**src/rtl/mdu_pkg.sv**
```systemverilog
// -----------------------------------------------------------------------------
// mdu_pkg
// Shared definitions for the MDU issue controller: MDUOP encodings, ReadHILO
// encodings, default latencies, the IDLE/BUSY state type and op-class helpers.
// -----------------------------------------------------------------------------
package mdu_pkg;

    // MDUOP / E-stage op class encodings
    localparam logic [3:0] MDU_NONE  = 4'b0000;
    localparam logic [3:0] MDU_MULT  = 4'b0001;
    localparam logic [3:0] MDU_MULTU = 4'b0010;
    localparam logic [3:0] MDU_DIV   = 4'b0011;
    localparam logic [3:0] MDU_DIVU  = 4'b0100;
    localparam logic [3:0] MDU_MTHI  = 4'b0101;
    localparam logic [3:0] MDU_MTLO  = 4'b0110;
    localparam logic [3:0] MDU_MFHI  = 4'b0111;
    localparam logic [3:0] MDU_MFLO  = 4'b1000;

    // ReadHILO encodings
    localparam logic [1:0] READ_NONE = 2'b00;
    localparam logic [1:0] READ_LO   = 2'b01;
    localparam logic [1:0] READ_HI   = 2'b10;

    // Default latencies loaded into Time
    localparam int DEF_MUL_CYCLES = 5;
    localparam int DEF_DIV_CYCLES = 10;

    typedef enum logic {
        ST_IDLE = 1'b0,
        ST_BUSY = 1'b1
    } mdu_state_e;

    // Multiply/divide ops: the ones that start a timed MDU operation
    function automatic logic is_md_op(input logic [3:0] op);
        return (op >= MDU_MULT) && (op <= MDU_DIVU);
    endfunction

    // Any op that touches the MDU (start, HI/LO write or HI/LO read)
    function automatic logic is_mdu_op(input logic [3:0] op);
        return (op >= MDU_MULT) && (op <= MDU_MFLO);
    endfunction

endpackage : mdu_pkg

```
**src/rtl/mdu_lat_counter.sv**
```systemverilog
// -----------------------------------------------------------------------------
// mdu_lat_counter
// Latency counter tracking the in-flight MDU operation. Loaded with the
// operation's Time on start, then counts down to zero.
// Ports:
//   clk, reset      clock, asynchronous active-high reset
//   load            load load_val this edge (Start pulse)
//   load_val[3:0]   latency to load
//   cnt[3:0]        current count
//   busy            registered state: 1 while cnt != 0
// -----------------------------------------------------------------------------
module mdu_lat_counter
    import mdu_pkg::*;
(
    input  logic       clk,
    input  logic       reset,
    input  logic       load,
    input  logic [3:0] load_val,
    output logic [3:0] cnt,
    output logic       busy
);

    logic [3:0] cnt_q;
    logic [3:0] cnt_d;
    mdu_state_e state_q;
    mdu_state_e state_d;

    // Next-count: load on start, otherwise count down and hold at zero
    always_comb begin
        cnt_d = cnt_q;
        if (load) begin
            cnt_d = load_val;
        end else if (cnt_q != 4'd0) begin
            cnt_d = cnt_q - 4'd1;
        end else begin
            cnt_d = cnt_q;
        end
        // State is kept registered alongside cnt so busy comes straight from a flop
        state_d = (cnt_d != 4'd0) ? ST_BUSY : ST_IDLE;
    end

    // Counter and IDLE/BUSY state registers
    always_ff @(posedge clk or posedge reset) begin
        if (reset) begin
            cnt_q   <= 4'd0;
            state_q <= ST_IDLE;
        end else begin
            cnt_q   <= cnt_d;
            state_q <= state_d;
        end
    end

    assign cnt  = cnt_q;
    assign busy = (state_q == ST_BUSY);

endmodule : mdu_lat_counter

```
**src/rtl/mdu_issue_ctrl.sv**
```systemverilog
// -----------------------------------------------------------------------------
// mdu_issue_ctrl
// E-stage controller in front of the multiply/divide unit. Decodes the MDU op
// class in E, drives Start/MDUOP/Time/ReadHILO and stalls MDU-class ops that
// meet an in-flight operation. Stall and Start come from an internal latency
// counter rather than the MDU's Busy, because Busy already contains Start.
//
// Build option: define MDU_BUSY_CHECK_EN to compare the internal busy view
// against mdu_busy every cycle and raise the sticky busy_mismatch flag.
//
// Ports:
//   clk, reset        clock, asynchronous active-high reset
//   e_valid, e_flush  E-stage live / kill
//   e_mdu_op[3:0]     op class of the instruction in E
//   mdu_busy          MDU Busy (only observed by the optional check)
//   start             one-cycle Start pulse
//   mduop[3:0]        MDUOP
//   time_cfg[3:0]     Time (latency) valid with start
//   read_hilo[1:0]    01 = LO, 10 = HI, 00 = none
//   stall             freeze F/D/E, bubble into M
//   busy_mismatch     sticky Busy protocol-error flag
// -----------------------------------------------------------------------------
module mdu_issue_ctrl
    import mdu_pkg::*;
#(
    parameter int MUL_CYCLES = DEF_MUL_CYCLES,
    parameter int DIV_CYCLES = DEF_DIV_CYCLES
) (
    input  logic       clk,
    input  logic       reset,
    input  logic       e_valid,
    input  logic       e_flush,
    input  logic [3:0] e_mdu_op,
    input  logic       mdu_busy,
    output logic       start,
    output logic [3:0] mduop,
    output logic [3:0] time_cfg,
    output logic [1:0] read_hilo,
    output logic       stall,
    output logic       busy_mismatch
);

    localparam logic [3:0] MUL_T = 4'(MUL_CYCLES);
    localparam logic [3:0] DIV_T = 4'(DIV_CYCLES);

    logic       live_s;
    logic       busy_s;
    logic [3:0] cnt_s;

    mdu_lat_counter u_lat_counter (
        .clk      (clk),
        .reset    (reset),
        .load     (start),
        .load_val (time_cfg),
        .cnt      (cnt_s),
        .busy     (busy_s)
    );

    // Issue decode; reset is folded into live so every output is 0 during reset
    always_comb begin
        live_s    = e_valid && !e_flush && !reset;
        stall     = live_s && is_mdu_op(e_mdu_op) && busy_s;
        start     = live_s && is_md_op(e_mdu_op) && !busy_s;
        time_cfg  = 4'd0;
        mduop     = MDU_NONE;
        read_hilo = READ_NONE;

        if (start) begin
            case (e_mdu_op)
                MDU_MULT, MDU_MULTU: time_cfg = MUL_T;
                MDU_DIV,  MDU_DIVU:  time_cfg = DIV_T;
                default:             time_cfg = 4'd0;
            endcase
        end else begin
            time_cfg = 4'd0;
        end

        // mthi/mtlo/mfhi/mflo only reach the MDU once it is idle
        if (live_s && !stall) begin
            mduop = e_mdu_op;
            case (e_mdu_op)
                MDU_MFHI: read_hilo = READ_HI;
                MDU_MFLO: read_hilo = READ_LO;
                default:  read_hilo = READ_NONE;
            endcase
        end else begin
            mduop     = MDU_NONE;
            read_hilo = READ_NONE;
        end
    end

`ifdef MDU_BUSY_CHECK_EN
    logic busy_mismatch_q;
    logic busy_mismatch_d;

    // Sticky flag: the MDU's Busy must equal (counter running || start)
    always_comb begin
        if ((busy_s || start) != mdu_busy) begin
            busy_mismatch_d = 1'b1;
        end else begin
            busy_mismatch_d = busy_mismatch_q;
        end
    end

    // Protocol-error flag register
    always_ff @(posedge clk or posedge reset) begin
        if (reset) begin
            busy_mismatch_q <= 1'b0;
        end else begin
            busy_mismatch_q <= busy_mismatch_d;
        end
    end

    assign busy_mismatch = busy_mismatch_q;
`else
    logic unused_mdu_busy_s;
    assign unused_mdu_busy_s = mdu_busy;
    assign busy_mismatch     = 1'b0;
`endif

    // cnt is only needed for its busy view here
    logic unused_cnt_s;
    assign unused_cnt_s = ^cnt_s;

endmodule : mdu_issue_ctrl

```
**config.mk**
```make
export PLATFORM = ihp-sg13g2
export DESIGN_NAME = mdu_issue_ctrl
export DESIGN_NICKNAME = d
export VERILOG_FILES = /design/src/rtl/mdu_pkg.sv /design/src/rtl/mdu_lat_counter.sv /design/src/rtl/mdu_issue_ctrl.sv
export SDC_FILE = /design/constraint.sdc
export NUM_CORES = 1
export LEC_CHECK = 0
export BUFFER_PORTS_ARGS = -buffer_cell sg13g2_buf_1
export CAP_MARGIN = 10
export CORE_AREA = 18 18 81 84
export CTS_CLUSTER_SIZE = 7
export DETAILED_ROUTE_END_ITERATION = 10
export DIE_AREA = 0 0 99 102
export GPL_TIMING_DRIVEN = 0
export PLACE_DENSITY = 0.36
export SLEW_MARGIN = 20
export SYNTH_ARGS = -nofsm -noshare
export SYNTH_HDL_FRONTEND = slang
export SYNTH_SLANG_ARGS = --single-unit
```
**constraint.sdc**
```tcl
create_clock -name clk -period 0.9 [get_ports clk]
set_input_delay 0.045 -clock clk [delete_from_list [all_inputs] [get_ports clk]]
set_output_delay 0.045 -clock clk [all_outputs]
set_load 0.005 [all_outputs]
```
**ihp-sg13g2_excerpts/config.mk**
```make
# From ihp-sg13g2/config.mk (excerpt)
# The design's config.mk overrides what is set with ?=.
export DONT_USE_CELLS += \
sg13g2_lgcp_1 \
sg13g2_sighold \
sg13g2_slgcp_1 \
sg13g2_dfrbp_2
export IO_PLACER_V ?= Metal2
export IO_PLACER_H ?= Metal3
export MIN_ROUTING_LAYER    ?= Metal2
export MAX_ROUTING_LAYER    ?= Metal5
```
**ihp-sg13g2_excerpts/tech.lef**
```lef
# From ihp-sg13g2/lef/sg13g2_tech.lef (excerpt)
LAYER Metal1
  TYPE ROUTING ;
  DIRECTION HORIZONTAL ;
  PITCH 0.42 ;
  WIDTH 0.16 ;
END Metal1
LAYER Metal2
  TYPE ROUTING ;
  DIRECTION VERTICAL ;
  PITCH 0.48 ;
  WIDTH 0.20 ;
END Metal2
LAYER Metal3
  TYPE ROUTING ;
  DIRECTION HORIZONTAL ;
  PITCH 0.42 ;
  WIDTH 0.20 ;
END Metal3
LAYER Metal4
  TYPE ROUTING ;
  DIRECTION VERTICAL ;
  PITCH 0.48 ;
  WIDTH 0.20 ;
END Metal4
LAYER Metal5
  TYPE ROUTING ;
  DIRECTION HORIZONTAL ;
  PITCH 0.42 ;
  WIDTH 0.20 ;
END Metal5
# From ihp-sg13g2/lef/sg13g2_stdcell.lef (excerpt)
SITE CoreSite
  CLASS CORE ;
  SIZE 0.48 BY 3.78 ;
END CoreSite
```
**ihp-sg13g2_excerpts/setRC.tcl**
```tcl
# From ihp-sg13g2/setRC.tcl (excerpt)
# Resistance in kohm and capacitance in pF, per um of wire. Final timing uses extracted values instead.
set_layer_rc -layer Metal2 -resistance 2.53519E-03 -capacitance 1.69121E-04
set_layer_rc -layer Metal3 -resistance 1.54329E-03 -capacitance 1.82832E-04
set_layer_rc -layer Metal4 -resistance 6.31424E-04 -capacitance 1.66454E-04
set_layer_rc -layer Metal5 -resistance 6.84051E-04 -capacitance 8.57431E-05
set_wire_rc -signal -resistance 2.07259E-03 -capacitance 1.73072E-04
set_wire_rc -clock -resistance 2.48603E-03 -capacitance 1.44812E-04
```
**ihp-sg13g2_excerpts/cells.lib**
```liberty
/* Parts of the Liberty data used for synthesis and timing (excerpt, values as in the source). It
   holds, for a selection of cell families, the type with the most instances after synthesis (run
   1). It also covers part of the worst setup path after synthesis (run 1). Delay tables are given
   for some arcs of that path. Of an arc's conditions, only those that set its delay on the path are
   kept. Everything else is left out. */
/* ihp-sg13g2/lib/sg13g2_stdcell_typ_1p20V_25C.lib */
library (sg13g2_stdcell_typ_1p20V_25C) {
  delay_model : table_lookup;
  capacitive_load_unit (1,pf);
  leakage_power_unit : "1pW";
  time_unit : "1ns";
  voltage_unit : "1V";
  input_threshold_pct_fall : 50;
  input_threshold_pct_rise : 50;
  nom_temperature : 25;
  nom_voltage : 1.2;
  output_threshold_pct_fall : 50;
  output_threshold_pct_rise : 50;
  slew_lower_threshold_pct_fall : 20;
  slew_lower_threshold_pct_rise : 20;
  slew_upper_threshold_pct_fall : 80;
  slew_upper_threshold_pct_rise : 80;
  operating_conditions (sg13g2_stdcell_typ_1p20V_25C) {
    process : 1;
    temperature : 25;
    voltage : 1.2;
  }
  lu_table_template (TIMING_DELAY_7x7ds1) {
    variable_1 : input_net_transition;
    variable_2 : total_output_net_capacitance;
  }
  cell (sg13g2_a221oi_1) {
    area : 14.5152;
    pin (Y) {
      direction : "output";
      function : "!((A1*A2)+(B1*B2)+C1)";
      timing () {
        related_pin : "B1";
        timing_sense : negative_unate;
        timing_type : combinational;
        when : "(A1 * !A2 * B2 * !C1)";
        cell_rise (TIMING_DELAY_7x7ds1) {
          index_1 ("0.0186, 0.0966, 0.174, 0.3294, 0.6408, 1.263, 2.5074");
          index_2 ("0.001, 0.0234, 0.039, 0.0648, 0.108, 0.18, 0.3");
          values ( \
            "0.0954356, 0.296232, 0.433787, 0.660945, 1.04095, 1.67418, 2.72955", \
            "0.122105, 0.32595, 0.464102, 0.691878, 1.0722, 1.70558, 2.76193", \
            "0.141586, 0.351917, 0.490416, 0.718543, 1.0994, 1.73289, 2.78956", \
            "0.169938, 0.40228, 0.54362, 0.772564, 1.15366, 1.78748, 2.84372", \
            "0.207464, 0.48954, 0.64349, 0.881386, 1.26593, 1.90095, 2.95675", \
            "0.254606, 0.618826, 0.801697, 1.06937, 1.4767, 2.12261, 3.17955", \
            "0.323366, 0.80188, 1.03714, 1.36095, 1.83484, 2.5348, 3.6255" \
          );
        }
      }
    }
    pin (A1) {
      direction : "input";
      capacitance : 0.00296655;
    }
    pin (A2) {
      direction : "input";
      capacitance : 0.00300247;
    }
    pin (B1) {
      direction : "input";
      capacitance : 0.00292453;
    }
    pin (B2) {
      direction : "input";
      capacitance : 0.00302059;
    }
    pin (C1) {
      direction : "input";
      capacitance : 0.0028559;
    }
  }
  cell (sg13g2_dfrbpq_1) {
    area : 48.9888;
    cell_leakage_power : 510.516;
    pin (Q) {
      direction : "output";
      function : "IQ";
      timing () {
        related_pin : "CLK";
        timing_sense : non_unate;
        timing_type : rising_edge;
        cell_fall (TIMING_DELAY_7x7ds1) {
          index_1 ("0.0186, 0.0966, 0.174, 0.3294, 0.6408, 1.263, 2.5074");
          index_2 ("0.001, 0.0234, 0.039, 0.0648, 0.108, 0.18, 0.3");
          values ( \
            "0.154285, 0.209118, 0.243731, 0.300859, 0.396453, 0.555453, 0.820278", \
            "0.191894, 0.246853, 0.281603, 0.338701, 0.434144, 0.593605, 0.857955", \
            "0.217177, 0.272107, 0.306819, 0.363899, 0.459339, 0.618299, 0.883161", \
            "0.253708, 0.308658, 0.343414, 0.400468, 0.495945, 0.654813, 0.919667", \
            "0.304544, 0.359502, 0.394272, 0.451322, 0.546755, 0.705678, 0.97054", \
            "0.373717, 0.428682, 0.463415, 0.520528, 0.615938, 0.774976, 1.03977", \
            "0.460282, 0.51517, 0.549932, 0.607023, 0.702482, 0.861511, 1.12629" \
          );
        }
      }
    }
    pin (CLK) {
      direction : "input";
      capacitance : 0.00276968;
    }
    pin (D) {
      direction : "input";
      capacitance : 0.00141962;
    }
    pin (RESET_B) {
      direction : "input";
      capacitance : 0.00508666;
    }
    ff (IQ,IQN) {
      clear : "RESET_B'";
      clocked_on : "CLK";
      next_state : "D";
    }
  }
  cell (sg13g2_mux2_1) {
    area : 18.144;
    pin (X) {
      direction : "output";
      function : "(!S*A0)+(S*A1)";
      timing () {
        related_pin : "S";
        timing_sense : negative_unate;
        timing_type : combinational;
        when : "(A0 * !A1)";
        cell_rise (TIMING_DELAY_7x7ds1) {
          index_1 ("0.0186, 0.0966, 0.174, 0.3294, 0.6408, 1.263, 2.5074");
          index_2 ("0.001, 0.0234, 0.039, 0.0648, 0.108, 0.18, 0.3");
          values ( \
            "0.115562, 0.184804, 0.228487, 0.300162, 0.420002, 0.619189, 0.950864", \
            "0.148863, 0.218209, 0.261906, 0.333675, 0.453421, 0.652689, 0.984593", \
            "0.169573, 0.238893, 0.282511, 0.354227, 0.473924, 0.673092, 1.00505", \
            "0.198968, 0.268352, 0.312032, 0.383808, 0.503451, 0.702602, 1.03451", \
            "0.239616, 0.309238, 0.352924, 0.424786, 0.544443, 0.743686, 1.07545", \
            "0.291374, 0.361519, 0.405289, 0.477068, 0.596893, 0.796155, 1.12786", \
            "0.354329, 0.426147, 0.46997, 0.541779, 0.661602, 0.861093, 1.19323" \
          );
        }
      }
    }
    pin (A0) {
      direction : "input";
      capacitance : 0.00278055;
    }
    pin (A1) {
      direction : "input";
      capacitance : 0.00288461;
    }
    pin (S) {
      direction : "input";
      capacitance : 0.00505031;
    }
  }
  cell (sg13g2_nand2_1) {
    area : 7.2576;
    cell_leakage_power : 81.2456;
    pin (Y) {
      direction : "output";
      function : "!(A*B)";
    }
    pin (A) {
      direction : "input";
      capacitance : 0.00288593;
    }
    pin (B) {
      direction : "input";
      capacitance : 0.00297812;
    }
  }
  cell (sg13g2_nor2b_1) {
    area : 9.072;
    cell_leakage_power : 130.258;
    pin (Y) {
      direction : "output";
      function : "!(A+!B_N)";
    }
    pin (A) {
      direction : "input";
      capacitance : 0.00292348;
    }
    pin (B_N) {
      direction : "input";
      capacitance : 0.00226593;
    }
  }
  cell (sg13g2_o21ai_1) {
    area : 9.072;
    cell_leakage_power : 126.64;
    pin (Y) {
      direction : "output";
      function : "!((A1+A2)*B1)";
    }
    pin (A1) {
      direction : "input";
      capacitance : 0.00337155;
    }
    pin (A2) {
      direction : "input";
      capacitance : 0.0033406;
    }
    pin (B1) {
      direction : "input";
      capacitance : 0.00320963;
    }
  }
  cell (sg13g2_or2_1) {
    area : 9.072;
    cell_leakage_power : 114.895;
    pin (X) {
      direction : "output";
      function : "(A+B)";
    }
    pin (A) {
      direction : "input";
      capacitance : 0.00246875;
    }
    pin (B) {
      direction : "input";
      capacitance : 0.00229712;
    }
  }
}
```
# Word level (Yosys, flattened, before mapping)
# Index checks and enable logic that the tools add are counted.
# word_totals
input_bits	9
out_inout_bits	13
ff_bits	5
# op_classes
magnitude_cmp	3
n_addsub	1
n_reduce_logical	17
n_eq_ne	6
muxes	8
# op_table
op	count
two-way mux 4 bit	4
logical AND 1 bit	9
== test 4 x 2 -> 1 bit (second input constant)	2
== test 4 x 3 -> 1 bit (second input constant)	2
case mux 4 bit (2 select lines)	1
nonzero test 4 bit	2
== test 4 x 1 -> 1 bit (second input constant)	1
== test 4 bit (second input constant)	1
>= comparator 4 x 1 -> 1 bit (second input constant)	1
less-or-equal comparator 4 x 3 -> 1 bit (second input constant)	1
less-or-equal comparator 4 bit (second input constant)	1
zero test 1 bit	4
case mux 2 bit (2 select lines)	1
OR reduction 2 bit	2
subtractor 4 x 1 -> 4 bit (second input constant)	1
two-way mux 2 bit	1
two-way mux 1 bit	1

# Logic depth before layout (Yosys ltp)
# Gate-level depths: netlist (run 1).
# depth
depth_word	9
mapped_depth	5
depth_no_buf	4

# Hierarchy
# Synthesis (run 1) repeated with hierarchy kept, for this count alone.
# unflattened
hier_cells	55
hier_area_um2	731.2
# modules_own_cells
mod	cells_per_inst	n_inst	seq_area_each_um2	area_per_inst_um2
mdu_lat_counter	26	1	244.9	448.1
mdu_issue_ctrl	29	1	0.0	283.0

# Least setup slack after synthesis (run 1)
# No wires, ideal clock.
# synth_path
path_type	register to register
startpoint	reg u_lat_counter.cnt_q[1] (netlist: u_lat_counter.cnt[1])
endpoint	reg u_lat_counter.cnt_q[2] (netlist: u_lat_counter.cnt[2])
synth_period_minus_slack_ns	0.741
t_arrival_ns	0.603
setup_ns	0.138
path_stages_with_launch	5
slack_ns	0.159
required_time_ns	0.762
n_path_buf	0
cell_sequence	dfrbpq_1 > or2_1 > mux2_1 > o21ai_1 > a221oi_1
# synth_via
elab_chain_len	3
elab_cells_between_ends	4
classes_between	add/sub: 1; mux: 2; reduce/logical: 1
# synth_rtl
item	line_no	rtl
start: declaration	mdu_lat_counter.sv:23	logic [3:0] cnt_q;
start signal: assignment	mdu_lat_counter.sv:48	cnt_q <= cnt_d;
subtractor 4 x 1 -> 4 bit / nonzero test 4 bit (equally long branches)	mdu_lat_counter.sv:34, mdu_lat_counter.sv:33	
two-way mux 4 bit *	mdu_lat_counter.sv:33	end else if (cnt_q != 4'd0) begin
two-way mux 4 bit *	mdu_lat_counter.sv:31	if (load) begin
named net u_lat_counter.cnt_d[2]	mdu_lat_counter.sv:24	logic [3:0] cnt_d;
# Mark *: on every way through the listed nets, which the timed path passes. The rest lies on a longest branch.

# Final worst setup path (run 1)
# layout_path
startpoint	reg u_lat_counter.state_q (netlist: u_lat_counter.busy)
endpoint	out start
# layout_via
elab_chain_len	2
# layout_rtl
item	line_no	rtl
start: declaration	mdu_lat_counter.sv:25	mdu_state_e state_q;
start signal: assignment	mdu_lat_counter.sv:49	state_q <= state_d;
zero test 1 bit	mdu_issue_ctrl.sv:63	start = live_s && is_md_op(e_mdu_op) && !busy_s;
logical AND 1 bit	mdu_issue_ctrl.sv:63	
end: declaration	mdu_issue_ctrl.sv:35	output logic start,
# Every way passes these cells.

# The excerpt's cells in the synthesized netlist (run 1)
# synth_cell_usage
cell_type	count	area_um2
o21ai_1	7	63.5
dfrbpq_1	5	244.9
nor2b_1	5	45.4
nand2_1	5	36.3
or2_1	4	36.3
a221oi_1	2	29.0
mux2_1	1	18.1
other types (18)	36	359.3
all cells	65	832.8

# Cell delays on the worst setup path before layout (run 1)
# No wires, ideal clock.
# synth_launch
path_type	register to register
launch_clock_arrival_ns	0.0000
# synth_path_arcs
cell_type	arc	edges	input_slew_ns	load_cap_pF	cell_delay_ns	t_out_ns
dfrbpq_1	CLK->Q	rise->fall	0.0000	0.0114	0.1708	0.1708
or2_1	A->X	fall->fall	0.0444	0.0141	0.1405	0.3113
mux2_1	S->X	fall->rise	0.0603	0.0033	0.1405	0.4518
o21ai_1	B1->Y	rise->fall	0.0354	0.0029	0.0436	0.4954
a221oi_1	B1->Y	fall->rise	0.0436	0.0014	0.1077	0.6030
# synth_path_end
t_arrival_ns	0.6030
required_time_ns	0.7620
slack_ns	0.1590

==> results of run 1 <==
[power groups by stage]
| stage | logic, mW | clock network (mW) | registers [mW] |
|---|---|---|---|
| 3_3_place_gp | 0.119 | 0 | 0.364 |
| 3_5_place_dp | 0.120 | 0 | 0.363 |
| 5_1_grt | 0.148 | 0.139 | 0.362 |
| 4_1_cts | 0.121 | 0.125 | 0.361 |
| 2_1_floorplan | 0.0844 | 0 | 0.358 |
| 6_report | 0.132 | 0.122 | 0.360 |
[final cells by class]
| class | count | area [um^2] |
|---|---|---|
| multi-input combinational | 53 | 561 |
| fill | 303 | 2920 |
| tie | 1 | 7.26 |
| sequential | 5 | 247 |
| inverter | 3 | 18.1 |
| clock buffer | 3 | 27.2 |
| clock inverter | 1 | 5.44 |
| timing repair buffer | 27 | 200 |
| buffer | 3 | 21.8 |
[per-layer routing]
| layer | GRT usage (%) | wire, um | up-vias | part of all wire (%) |
|---|---|---|---|---|
| Metal5 | 0 | 0 | - | 0 |
| Metal4 | 0 | 0 | 0 | 0 |
| Metal3 | 3.94 | 748 | 0 | 37 |
| Metal2 | 8.18 | 1250 | 199 | 63 |
| Metal1 | - | - | 286 | - |
[logic make-up (layout without fill, tap and decap cells)]
group | after synthesis | count (layout)
and+or+nand+nor | 38 | 38
DFF | 5 | 5
other | 1 | 1
AOI/OAI and AO/OA | 12 | 12
buffers and inverters | 6 | 37
xor gates and xnor gates | 2 | 2
muxes | 1 | 1
[worst paths after layout]
check                                     startpoint                   end  slack, ns  cells past startpoint
worst max-delay path              u_lat_counter.busy                 start       0.06                      4
worst min-delay path                     e_mdu_op[0]  u_lat_counter.cnt[3]       0.21                      3
worst max register to register  u_lat_counter.cnt[1]  u_lat_counter.cnt[2]       0.09                      4
worst min register to register  u_lat_counter.cnt[3]    u_lat_counter.busy       0.37                      2
max in group asynchronous                      reset  u_lat_counter.cnt[0]       0.62                      2
min in group asynchronous                      reset  u_lat_counter.cnt[1]       0.26                      2
[worst min-delay path: stages]
cell and delay (ns):
buf_1 0.11, nand4_1 0.09, nand3_1 0.06
[per-stage QoR]
stage,total power [mW],TNS [ns],hold WS [ns]
CTS,0.608,0,0.213
floorplan,0.442,0,0.148
global placement,0.483,-0.0334,0.337
global route,0.649,-0.0219,0.247
finish,0.614,0,0.211
detailed placement,0.483,-0.0291,0.336
[flip-flops by register name, summed over array words and instances, names as in the netlist]
signal / cells
u_lat_counter.busy: 1
u_lat_counter.cnt: 4
[synth_stat cells (all sizes together)]
cell type	count	share of area [%]
mux2	1	2.2
and2	3	3.3
nand2b	2	2.8
or2	4	4.4
or3	1	1.7
xor2	1	1.7
and3	2	3.1
nor4	1	2.6
tielo	1	0.87
a21oi	3	3.3
nand3	2	2.2
o21ai	7	7.6
inv	3	2.0
nor2b	5	5.4
nor2	6	5.7
a221oi	2	3.5
nor3	6	8.3
xnor2	1	1.7
nand4	1	1.3
buf	3	2.6
nand2	5	4.4
dfrbpq	5	29
[layout by cell type (no fill, tap or decap)]
| cell | n |
|---|---|
| a21oi_1 | 3 |
| a221oi_1 | 2 |
| and2_1 | 3 |
| and3_1 | 2 |
| buf_1 | 28 |
| buf_2 | 5 |
| dfrbpq_1 | 4 |
| dfrbpq_2 | 1 |
| inv_1 | 3 |
| inv_2 | 1 |
| mux2_1 | 1 |
| nand2_1 | 4 |
| nand2_2 | 1 |
| nand2b_1 | 1 |
| nand2b_2 | 1 |
| nand3_1 | 2 |
| nand4_1 | 1 |
| nor2_1 | 3 |
| nor2_2 | 3 |
| nor2b_1 | 5 |
| nor3_1 | 3 |
| nor3_2 | 3 |
| nor4_2 | 1 |
| o21ai_1 | 7 |
| or2_1 | 4 |
| or3_2 | 1 |
| tielo | 1 |
| xnor2_1 | 1 |
| xor2_1 | 1 |
[repair_timing]
item                       in CTS  in global routing
gates resized for setup         2                  6
pin swaps                       2                  3
setup buffers                   1                  7
setup endpoints to repair       7                  8
==> results.yml, run 1 <==
pwr:
  power.leakage_nw: 181
  internal_power_mw: 0.472
  p_per_area_nw_per_um2: 565
  seqPwrFrac_pct: 58.7
  comb_power_share_pct: 21.5
  swShare_pct: 23.2
  vdd_drop_max_v: 0.00185
  power.switching_mw: 0.142
  clkPwrFrac_pct: 19.9
grt:
  grt_use_total_pct: 2.92
  gr-total-overflow: 0
  grt_max_degree: 9
  antenna_found_initial: 0
  grt_pass1_vias: 481
  grt_pass1_wl_um: 3100
critical_path:
  arrival_ns: 0.79
  cp_slowest_cell: "dfrbpq_2"
  cp_max_fo: 6
  critical_path_buf_inv_count: 2
  end_kind: "primary output"
  required_ns: 0.85
  slowest_delay_ns: 0.21
  critical-path-top-delay-family: "simple AND/OR/NAND/NOR gates"
  worstSetupStartpointType: "flop"
  crit_type: "reg2out"
  crit_top_cell: "buf_2"
  path_cells: "nor3_2 > buf_2 > and3_1 > buf_2"
route:
  drcViolationCount: 0
  detail-route-antenna-nets: 0
  via_count: 485
  drt_iter0_drc: 16
  viasPerCell: 5.05
  totalWireLength_um: 2000
  drt-wirelength-per-cell_um: 20.8
  drt_first_pass_iters: 4
place:
  dp_slack_ns: -0.0291
  dpl.cell_count: 84
  gp_congestion: 0.524
  postPlaceCellArea_um2: 971
  io_buffers: 19
  hpwl_um: 1620
timing:
  rsz0062_at_grt: "true"
  fin_crit_sh_pct: 93.1
  finClkSkew_ns: 0.00229
  maxSlewHeadroom_pct: 91.6
  worst_pin_slew_ns: 0.210
  finalHoldViolCount: 0
  fin_crit_ns: 0.838
  setup_ws_ns: 0.0618
  drv_fanout: 0
  setup_viol: 0
  fmax_mhz: 1190
  slew_viol_final: 0
clock_network:
  clock_latency_ns: 0.14
  cts_buffers: 3
  holdBufCountCts: 0
  htreeDepth: 1
  root_buffer: "buf_2"
  clock-sinks: 5
  clockBufferDepth: 2
  cts_tree: "built"
  path_clk_slew_ns: 0.04
run:
  maxCapViolCount: 0
die:
  die_width_um: 99
  tap_cells: 0
  die_h_um: 102
  rows: 17
  die-area_um2: 10100
  fp.coreArea_um2: 4010
  start_util_pct: 20.8
  io_pins: 22
yosys:
  synth_compound_area_share_pct: 14.4
  synth.area.mux_share_pct: 2.18
  ys_ff_latch: 5
  synth-xor-area-share_pct: 3.49
  synthCells: 65
  ys_warn_count: 1
  ys_types: 25
  synth-simple-area-share_pct: 45.1
  synth_comb_area_leader: "simple AND/OR/NAND/NOR gates"
  postSynthAreaPerCell_um2: 12.8
  yosysSeqAreaShare_pct: 29.4
  syn-cell-area_um2: 833
  syn-num-nets: 74
cells_and_area:
  fin_cells: 96
  layout-drive-gt1-share_pct: 17.7
  antenna_cells: 0
  fin_area_um2: 1090
  synthToLayoutAreaGrowth_pct: 30.5
  final_util_pct: 27.1
  nets: 106
hold_path:
  min_path_type: "in2reg"
status:
  status: "complete, no violations"
Power figures use the tool's default switching activity.
==> run 2: changes to the inputs <==
--- a/config.mk
+++ b/config.mk
@@ -5,14 +5,15 @@
 export SDC_FILE = /design/constraint.sdc
 export NUM_CORES = 1
 export LEC_CHECK = 0
-export BUFFER_PORTS_ARGS = -buffer_cell sg13g2_buf_1
 export CAP_MARGIN = 10
 export CORE_AREA = 18 18 81 84
 export CTS_CLUSTER_SIZE = 7
 export DETAILED_ROUTE_END_ITERATION = 10
 export DIE_AREA = 0 0 99 102
+export DONT_BUFFER_PORTS = 1
 export GPL_TIMING_DRIVEN = 0
-export PLACE_DENSITY = 0.36
+export HOLD_SLACK_MARGIN = 0.08
+export PLACE_DENSITY = 0.3
 export SLEW_MARGIN = 20
 export SYNTH_ARGS = -nofsm -noshare
 export SYNTH_HDL_FRONTEND = slang
==> results.yml, run 2 (synthesis gave the netlist of run 1 again) <==
grt:
  grt_pass1_vias: 526
  grt_pass1_wl_um: 3170
  grt_use_total_pct: 2.93
  grt_max_degree: 8
  antenna_found_initial: 0
  gr-total-overflow: 0
cells_and_area:
  layout-drive-gt1-share_pct: 20.5
  final_cell_mix: "o21ai_1 (7), nor2b_1 (5)"
  final_common_cell: "o21ai_1"
  fillCellCount: 299
  largest_reg_flops: 4
  nets: 83
  multi_input_area_um2: 561
  synthToLayoutAreaGrowth_pct: 13.3
  regArea_um2: 249
  antenna_cells: 0
critical_path:
  end_kind: "flop"
  crit_type: "reg2reg"
  ff2ff_path_depth: 4
  required_ns: 0.93
  worstSetupStartpointType: "flop"
  cp_max_fo: 7
  arrival_ns: 0.86
route:
  via_count: 435
  drt-wirelength-per-cell_um: 26.5
  drcViolationCount: 0
  wl_metal2_um: 965
  drt_iter0_drc: 60
  totalWireLength_um: 1940
  detail-route-antenna-nets: 0
  viasPerCell: 5.96
  wl_metal4_um: 25
  wl_metal3_um: 945
  drt_first_pass_iters: 4
pwr:
  vdd_drop_max_v: 0.00240
  p_per_area_nw_per_um2: 640
  power.leakage_nw: 192
place:
  hpwl_um: 1550
  io_buffers: 0
  gp_congestion: 0.513
  dp_slack_ns: 0.0749
timing:
  drv_fanout: 0
  finClkSkew_ns: 0.00131
  fin_crit_sh_pct: 92.4
  setup_viol: 0
  setup-tns-final_ns: 0
  setup_ws_ns: 0.0684
  fmax_mhz: 1200
  worst_pin_slew_ns: 0.202
  finalHoldViolCount: 0
  slew_viol_final: 0
  fin_crit_ns: 0.832
  rsz0062_at_grt: "false"
  maxSlewHeadroom_pct: 91.9
die:
  tap_cells: 0
  die-area_um2: 10100
  io_pins: 22
  start_util_pct: 20.8
  die_width_um: 99
  fp.coreArea_um2: 4010
  rows: 17
  die_h_um: 102
clock_network:
  clockBufferDepth: 2
  htreeDepth: 1
  path_clk_slew_ns: 0.04
  clock-sinks: 5
  root_buffer: "buf_2"
  cts_buffers: 3
  clock_latency_ns: 0.14
  cts_tree: "built"
status:
  status: "complete, no violations"
hold_path:
  min_path_cells: 3
  min_path_type: "in2reg"
run:
  maxCapViolCount: 0
==> run 2: cell types whose count changed in the layout (fill, tap and decap cells not counted) <==
cell / before / now
inv_2: 1 / 0
dfrbpq_1: 4 / 3
inv_1: 3 / 4
buf_1: 28 / 4
buf_2: 5 / 3
dfrbpq_2: 1 / 2
dlygate4sd3_1: 0 / 3
==> run 2: layer usage <==
metal	global-route usage [%]	share of wire, %	vias up
Metal1	-	-	240
Metal2	6.49	50	193
Metal3	5.13	49	2
Metal4	0.235	1.3	0
Metal5	0	0	-
==> run 2: cell type report <==
class,count,area share (%)
Clock inverter,1,0.577
Timing Repair Buffer,4,5.96
Sequential cell,5,26.3
Inverter,3,1.73
Tie cell,1,0.769
Multi-Input combinational cell,53,59.4
Clock buffer,3,2.88
Buffer,3,2.31
==> run 2: worst max-delay path, cell delays in order (launching register included) <==
cell and delay (ns):
dfrbpq_2 0.22, nor3_2 0.13, buf_1 0.11, and3_1 0.16, nand2b_1 0.09
==> run 2: path summary, 6_finish.rpt <==
path                       slack (ns)                  from              endpoint
min in group asynchronous        0.14                 reset  u_lat_counter.cnt[2]
hold / removal                   0.11           e_mdu_op[0]  u_lat_counter.cnt[3]
max in group asynchronous        0.74                 reset  u_lat_counter.cnt[3]
hold reg to reg                  0.37  u_lat_counter.cnt[3]    u_lat_counter.busy
setup reg to reg                 0.07    u_lat_counter.busy    u_lat_counter.busy
setup / recovery                 0.07    u_lat_counter.busy    u_lat_counter.busy
==> run 2: timing repair <==
action / in CTS / in global routing
setup buffers: 0 / 1
pin swaps: 1 / 2
setup endpoints to repair: 2 / 5
hold buffers: 3 / 0
hold endpoints to repair: 4 / 0
gates cloned: 0 / 0
gates resized for setup: 3 / 3
==> run 2: where the power goes <==
group / total, mW / switching, mW / internal, mW
logic: 0.114 / 0.0571 / 0.0570
registers: 0.363 / 0.0217 / 0.341
clock network: 0.127 / 0.0585 / 0.0687
==> run 2: metrics by stage <==
stage / utilization, % / total power [mW] / cell area, um^2 / cells / hold slack (ns)
floorplan: - / 0.442 / 833 / 65 / 0.148
global placement: 20.8 / 0.468 / 833 / 65 / 0.162
detailed placement: 20.8 / 0.464 / 833 / 65 / 0.159
CTS: 23.0 / 0.604 / 924 / 72 / 0.107
global route: 23.5 / 0.642 / 943 / 73 / 0.117
finish: 23.5 / 0.604 / 943 / 73 / 0.106
==> run 3: changes to the inputs <==
--- a/config.mk
+++ b/config.mk
@@ -13,6 +13,7 @@
 export DONT_BUFFER_PORTS = 1
 export GPL_TIMING_DRIVEN = 0
 export HOLD_SLACK_MARGIN = 0.08
+export MAX_ROUTING_LAYER = Metal4
 export PLACE_DENSITY = 0.3
 export SLEW_MARGIN = 20
 export SYNTH_ARGS = -nofsm -noshare
==> results.yml, run 3 (synthesis gave the netlist of run 1 again) <==
critical_path:
  slowest_delay_ns: 0.22
  end_kind: "flop"
  worstSetupStartpointType: "flop"
  ff2ff_path_depth: 4
  arrival_ns: 0.86
  path_cells: "nor3_2 > buf_1 > and3_1 > nand2b_1"
  crit_type: "reg2reg"
  rr_startpoint: "u_lat_counter.busy"
  r2r_end: "u_lat_counter.busy"
  required_ns: 0.93
  path_depth: 4
  cp_max_fo: 7
  cp_slowest_cell: "dfrbpq_2"
  critical-path-top-delay-family: "simple AND/OR/NAND/NOR gates"
  critical_path_buf_inv_count: 1
  r2r_slack_ns: 0.07
timing:
  finClkSkew_ns: 0.00123
  worst_pin_slew_ns: 0.202
  fin_crit_sh_pct: 92.4
  fin_crit_ns: 0.831
  slew_viol_final: 0
  fmax_mhz: 1200
  setup_viol: 0
  maxSlewHeadroom_pct: 91.9
  finalHoldViolCount: 0
  rsz0062_at_grt: "false"
  drv_fanout: 0
  setup-tns-final_ns: 0
cells_and_area:
  largest_reg_flops: 4
  synthToLayoutAreaGrowth_pct: 13.3
  fin_area_um2: 943
  final_util_pct: 23.5
  fin_cells: 73
  antenna_cells: 0
  fillCellCount: 299
  final_cell_mix: "o21ai_1 (7), nor2b_1 (5)"
  layout-drive-gt1-share_pct: 20.5
  nets: 83
  final_common_cell: "o21ai_1"
die:
  die-area_um2: 10100
  fp.coreArea_um2: 4010
  start_util_pct: 20.8
  die_width_um: 99
  die_h_um: 102
  tap_cells: 0
  io_pins: 22
  rows: 17
route:
  drt-wirelength-per-cell_um: 26.5
  drt_first_pass_iters: 4
  detail-route-antenna-nets: 0
  viasPerCell: 5.99
  drt_iter0_drc: 60
  drcViolationCount: 0
  totalWireLength_um: 1940
  via_count: 437
place:
  gp_congestion: 0.638
  postPlaceCellArea_um2: 833
  hpwl_um: 1550
  io_buffers: 0
  dpl.cell_count: 65
clock_network:
  cts_buffers: 3
  clock_latency_ns: 0.14
  root_buffer: "buf_2"
  cts_tree: "built"
  path_clk_slew_ns: 0.04
  clock-sinks: 5
  clockBufferDepth: 2
  htreeDepth: 1
hold_path:
  min_path_type: "in2reg"
  min_to: "u_lat_counter.cnt[3]"
  worstHoldStart: "e_mdu_op[0]"
  min_path_cells: 3
grt:
  gr-total-overflow: 0
  grt_max_degree: 8
  antenna_found_initial: 0
  grt_pass1_vias: 526
  grt_use_total_pct: 4.05
  grt_pass1_wl_um: 3160
status:
  status: "complete, no violations"
pwr:
  p_total_mw: 0.604
  power.leakage_nw: 192
  vdd_drop_max_v: 0.00240
  p_per_area_nw_per_um2: 640
run:
  maxCapViolCount: 0
[run 3: cell counts in the layout (fill, tap and decap cells not counted)]
No cell type changed its count.
[run 3: worst max path at each step]
stage / from / endpoint
2_1_floorplan: u_lat_counter.cnt[1] / u_lat_counter.cnt[2]
3_3_place_gp: u_lat_counter.busy / u_lat_counter.cnt[0]
3_5_place_dp: u_lat_counter.busy / u_lat_counter.cnt[2]
4_1_cts: u_lat_counter.busy / time_cfg[2]
5_1_grt: u_lat_counter.cnt[1] / u_lat_counter.cnt[2]
6_report: u_lat_counter.busy / u_lat_counter.busy
[run 3: power breakdown]
part | total, mW | switching [mW] | internal (mW)
logic | 0.114 | 0.0567 | 0.0570
registers | 0.363 | 0.0217 | 0.341
clock network | 0.128 | 0.0591 | 0.0687
total | 0.604 | 0.138 | 0.467
[run 3: what timing repair did]
action,CTS,global route
endpoints found under the setup margin,2,5
gates resized for setup,3,3
gates cloned,0,0
hold endpoints to repair,4,0
hold buffers,3,0
setup buffers,0,1
pin swaps,1,2
[run 3: layout make-up]
cell class / count / area (um^2) / share of cell area (%)
Buffer: 3 / 21.8 / 2.31
Clock buffer: 3 / 27.2 / 2.88
Clock inverter: 1 / 5.44 / 0.577
Inverter: 3 / 16.3 / 1.73
Multi-Input combinational cell: 53 / 561 / 59.4
Sequential cell: 5 / 249 / 26.3
Tie cell: 1 / 7.26 / 0.769
Timing Repair Buffer: 4 / 56.2 / 5.96
[run 3: layer usage]
| metal | GRT usage, % | vias to the layer above | wire (um) |
|---|---|---|---|
| Metal5 | - | - | 0 |
| Metal4 | 0.235 | 0 | 25 |
| Metal3 | 5.13 | 2 | 940 |
| Metal2 | 6.49 | 195 | 972 |
| Metal1 | - | 240 | - |
[run 3: worst reg2reg max path, stage by stage (launching register included)]
cell      delay (ns)
dfrbpq_2        0.22
nor3_2          0.13
buf_1           0.11
and3_1          0.16
nand2b_1        0.09
[run 3: through the flow]
stage	setup slack (ns)	hold WS (ns)
detailed placement	0.0749	0.159
finish	0.0686	0.105
global placement	0.0455	0.162
floorplan	0.159	0.148
global route	0.00505	0.117
CTS	0.0289	0.107
